==> config.mk <==
export PLATFORM = ihp-sg13g2
export DESIGN_NAME = instr_prefetch
export DESIGN_NICKNAME = d
export VERILOG_FILES = /design/src/rtl/instr_prefetch_pkg.sv /design/src/rtl/pf_fifo.sv /design/src/rtl/instr_prefetch.sv
export SDC_FILE = /design/constraint.sdc
export NUM_CORES = 1
export LEC_CHECK = 0
export BUFFER_PORTS_ARGS = -buffer_cell sg13g2_buf_2
export CAP_MARGIN = 20
export CORE_ASPECT_RATIO = 0.7
export CORE_MARGIN = 20
export CORE_UTILIZATION = 58
export DETAILED_ROUTE_END_ITERATION = 6
export PLACE_DENSITY = 0.82
export SKIP_LAST_GASP = 1
export SYNTH_ARGS = -nofsm -noshare
export SYNTH_HDL_FRONTEND = slang
export SYNTH_SLANG_ARGS = --single-unit
==> constraint.sdc <==
create_clock -name clk -period 1.4 [get_ports clk]
set_input_delay 0.07 -clock clk [delete_from_list [all_inputs] [get_ports clk]]
set_output_delay 0.07 -clock clk [all_outputs]
set_load 0.03 [all_outputs]
==> src/rtl/instr_prefetch_pkg.sv <==
// instr_prefetch_pkg: fetch FSM state type and default prefetch configuration
package instr_prefetch_pkg;
  typedef enum logic [1:0] {REQ, WAIT, DROP} pf_state_e;
  localparam int PF_DEPTH = 4;
  localparam logic [15:0] PF_RESET_VEC = 16'h0000;
  localparam int PF_W = 24;
endpackage

==> src/rtl/pf_fifo.sv <==
// pf_fifo: small FIFO of {addr, byte} entries with flush and occupancy level
module pf_fifo import instr_prefetch_pkg::*; #(
  parameter int DEPTH = PF_DEPTH,
  parameter int W = PF_W
) (
  input  logic         clk,
  input  logic         rst,
  input  logic         push_i,
  input  logic         pop_i,
  input  logic         flush_i,
  input  logic [W-1:0] din_i,
  output logic [W-1:0] dout_o,
  output logic [3:0]   level_o
);
  localparam int AW = $clog2(DEPTH);
  logic [W-1:0] mem_q [DEPTH];
  logic [AW-1:0] rd_q, wr_q;
  logic [3:0] cnt_q;
  logic do_pop, do_push;
  assign do_pop = pop_i && cnt_q != 4'd0;
  assign do_push = push_i && (cnt_q != 4'(DEPTH) || do_pop);
  assign dout_o = mem_q[rd_q];
  assign level_o = cnt_q;
  always_ff @(posedge clk) begin
    if (rst || flush_i) begin
      rd_q <= '0;
      wr_q <= '0;
      cnt_q <= '0;
    end else begin
      if (do_push) wr_q <= wr_q + AW'(1);
      if (do_pop) rd_q <= rd_q + AW'(1);
      cnt_q <= cnt_q + 4'(do_push) - 4'(do_pop);
    end
  end
  always_ff @(posedge clk)
    if (do_push && !rst && !flush_i) mem_q[wr_q] <= din_i;
endmodule

==> src/rtl/instr_prefetch.sv <==
// instr_prefetch: CODE byte prefetch queue with jump flush; PF_BYPASS_EN forwards acked data into an empty queue
module instr_prefetch import instr_prefetch_pkg::*; #(
  parameter int DEPTH = PF_DEPTH,
  parameter logic [15:0] RESET_VEC = PF_RESET_VEC
) (
  input  logic        clk,
  input  logic        reset,
  output logic        fetch_req,
  output logic [15:0] fetch_addr,
  input  logic        fetch_ack,
  input  logic [7:0]  fetch_data,
  output logic        out_valid,
  output logic [7:0]  out_byte,
  output logic [15:0] out_addr,
  input  logic        pop,
  input  logic        jump,
  input  logic [15:0] jump_addr,
  output logic [3:0]  level
);
  pf_state_e state_q, state_d;
  logic [15:0] pc_q, pc_d, hold_q, hold_d;
  logic [23:0] head;
  logic [3:0] fifo_lvl;
  logic fifo_empty, pop_fifo, room, accept, byp, push;
  pf_fifo #(.DEPTH(DEPTH), .W(PF_W)) u_fifo (
    .clk(clk),
    .rst(reset),
    .push_i(push),
    .pop_i(pop_fifo),
    .flush_i(jump),
    .din_i({fetch_addr, fetch_data}),
    .dout_o(head),
    .level_o(fifo_lvl)
  );
  always_comb begin
    fifo_empty = fifo_lvl == 4'd0;
    pop_fifo = pop && !fifo_empty && !jump;
    // a head byte leaving this cycle frees a slot for a new request
    room = (fifo_lvl - 4'(pop_fifo)) < 4'(DEPTH);
    fetch_req = !reset && (state_q != REQ || room);
    fetch_addr = state_q == DROP ? hold_q : pc_q;
    accept = fetch_req && fetch_ack && state_q != DROP && !jump;
`ifdef PF_BYPASS_EN
    byp = fifo_empty && accept;
`else
    byp = 1'b0;
`endif
    out_valid = !fifo_empty || byp;
    out_byte = byp ? fetch_data : fifo_empty ? 8'h00 : head[7:0];
    out_addr = byp ? fetch_addr : fifo_empty ? 16'h0000 : head[23:8];
    push = accept && !(byp && pop);
    level = fifo_lvl;
    pc_d = jump ? jump_addr : accept ? pc_q + 16'd1 : pc_q;
    hold_d = fetch_addr;
    state_d = (fetch_ack || !fetch_req) ? REQ : (jump || state_q == DROP) ? DROP : WAIT;
  end
  always_ff @(posedge clk) begin
    if (reset) begin
      state_q <= REQ;
      pc_q <= RESET_VEC;
      hold_q <= RESET_VEC;
    end else begin
      state_q <= state_d;
      pc_q <= pc_d;
      hold_q <= hold_d;
    end
  end
endmodule

==> impl_metrics.yaml <==
run_status:
  status: "complete, but fails checks"
  violations: "max-fanout violations, negative setup slack"
synthesis:
  yosys.area.top_type_share_pct: 56.6
  synthTopCellsByArea: "dfrbpq_1, mux4_1, o21ai_1"
  yosysWarnings: 1
  syn_area_per_cell_um2: 19.9
  yosysMostFrequentCell: "dfrbpq_1"
  ys.flop_type: "dfrbpq_1"
  synth_cell_types: 32
  synthCells: 610
  synth_common_cells: "dfrbpq_1, o21ai_1, nand2_1, a21oi_1, nor2b_1"
  synth.cell_area_um2: 12100
  ys_seq_elements: 140
  yosysTopAreaCell: "dfrbpq_1"
  ys_seq_area_share_pct: 56.6
placed_design:
  gp_congestion: 0.504
  place_hpwl_um: 17000
  portBuffers: 74
cells_and_area:
  fillCellCount: 573
  fin_util_pct: 84.0
  antennaDiodeCount: 0
  drive_gt1_share_pct: 21.9
  nets: 1006
  syn_to_final_growth_pct: 40.0
sta:
  final.period_utilization_pct: 114
  worstMarginPinSlew_ns: 0.351
  hold_slack_ns: 0.0944
  setup_viol: 93
  fin_crit_ns: 1.59
  hold_violations: 0
  drv_fanout: 1
  rsz0062_at_grt: "true"
  relSlewSlack_pct: 86.0
  skew_ns: 0.00888
  drv_slew: 0
  max_freq_ghz: 0.628
  layout_setup_ws_ns: -0.192
cts:
  numCtsBuffers: 49
  clk_pin_slew_ns: 0.03
  clock-sinks: 140
  insertion_delay_ns: 0.37
  ctsLongestPathBuffers: 3
  cts_tree: "built"
  h-tree-depth: 5
  cts-root-buf: "buf_8"
setup_path:
  path_class: "register to register"
  worstPathArrival_ns: 1.80
  worstRegToRegCells: 8
  cp-end-kind: "register"
  critPathRequiredTime_ns: 1.60
  critPathLaunchType: "register"
  critPathMaxFanout: 8
global_routing:
  grt_pass1_wl_um: 43700
  grt_pass1_vias: 5891
  grt_start_max_net_pins: 17
  globalRouteTotalUtil_pct: 11.2
  antenna_found_initial: 0
  gr-total-overflow: 0
hold_path:
  min_path_type: "primary input to register"
  hold_depth: 4
floorplanning:
  fp.dieW_um: 213
  start_util_pct: 60.0
  fp.dieArea_um2: 34300
  core_um2: 20200
  taps: 0
  chipHeight_um: 161
  io_pins: 75
  num_rows: 31
drt:
  via_per_inst: 6.76
  wl_per_cell_um: 36.3
  vias: 6677
  drc: 0
  ant_nets: 0
  routed_wl_um: 35900
  dr.pass1.iters: 5
  drt_first_iter_violations: 814
run:
  maxCapViolCount: 0
pwr:
  power.leakage_uw: 0.375
  peakVddDrop_mv: 12.3
  total_power_uw: 11700
  p_per_area_nw_per_um2: 689
-- final cells by class --
| type | instances | area, um^2 | share of cell area, % |
|---|---|---|---|
| Inverter | 30 | 167 | 0.984 |
| Timing Repair Buffer | 224 | 2710 | 16.0 |
| Clock buffer | 49 | 1500 | 8.86 |
| Clock inverter | 12 | 65.3 | 0.385 |
| Tie cell | 140 | 1020 | 5.99 |
| Sequential cell | 140 | 6870 | 40.5 |
| Multi-Input combinational cell | 392 | 4640 | 27.4 |
-- critical path, stage by stage, from the launching register on --
cell      delay (ns)
dfrbpq_2        0.19
nor2b_2         0.13
nand3_1         0.13
a221oi_1        0.18
buf_2           0.15
nand3b_1        0.22
buf_4           0.17
buf_8           0.10
o21ai_1         0.15
-- power breakdown --
part	total (uW)	internal, uW	switching [uW]
Sequential	5810	5700	109
Combinational	859	404	455
Clock	5020	3410	1610
Total	11700	9520	2170
-- cells by family after synthesis --
group           share of synthesized area, %
simple gates                            13.8
flops                                   56.6
compound gates                          9.16
buf+inv                                 6.12
mux                                     12.3
xor+xnor                                1.92
other cells                           0.0599
-- layout by cell type, fill, tap and decap left out, types with 4 or more instances in the layout --
master / instances
a21oi_1: 24
a21oi_2: 14
buf_1: 63
buf_16: 17
buf_2: 89
buf_4: 8
buf_8: 68
dfrbpq_1: 136
dfrbpq_2: 4
dlygate4sd3_1: 28
inv_1: 40
mux2_1: 32
mux4_1: 24
nand2_1: 70
nand3_1: 10
nand4_1: 4
nor2_1: 36
nor2b_1: 36
nor3_1: 11
nor4_1: 6
o21ai_1: 78
tiehi: 140
xnor2_1: 8
xor2_1: 8
-- metal layers --
layer	global-route usage [%]	routed length, um	vias up
Metal5	0	227	-
Metal4	0.937	4750	29
Metal3	15.2	13200	617
Metal2	30.6	17700	3197
Metal1	-	-	2834
-- sequential cells by signal, indices dropped and copies added, names as in the netlist, named ones only --
signal	cells
pc_q	16
hold_q	16
u_fifo.wr_q	2
state_q	2
u_fifo.mem_q	96
u_fifo.level_o	4
u_fifo.rd_q	2
-- path summary, 6_finish.rpt --
path	start	to	slack [ns]
setup / recovery	u_fifo.level_o[2]	u_fifo.mem_q[1][10]	-0.19
hold / removal	reset	u_fifo.level_o[3]	0.09
setup reg to reg	u_fifo.level_o[2]	u_fifo.mem_q[1][10]	-0.19
hold reg to reg	u_fifo.mem_q[0][17]	u_fifo.mem_q[0][17]	0.29
-- through the flow --
step                TNS [ns]  cells  cell area, um^2  worst slack [ns]
global placement           0    856            13900            0.0366
CTS                  -0.0247    960            16200           -0.0243
floorplan                  0    749            13100            0.0368
finish                 -6.49    987            17000            -0.192
global route          -15.32    987            17000            -0.312
detailed placement    -0.119    856            13900           -0.0364
-- repair_timing --
item	CTS	global route
endpoints found under the hold margin	50	0
setup endpoints to repair	106	149
resized for setup	20	100
hold buffers	28	0
setup buffers	15	31
pin swaps	6	29
Power figures use the tool's default switching activity.
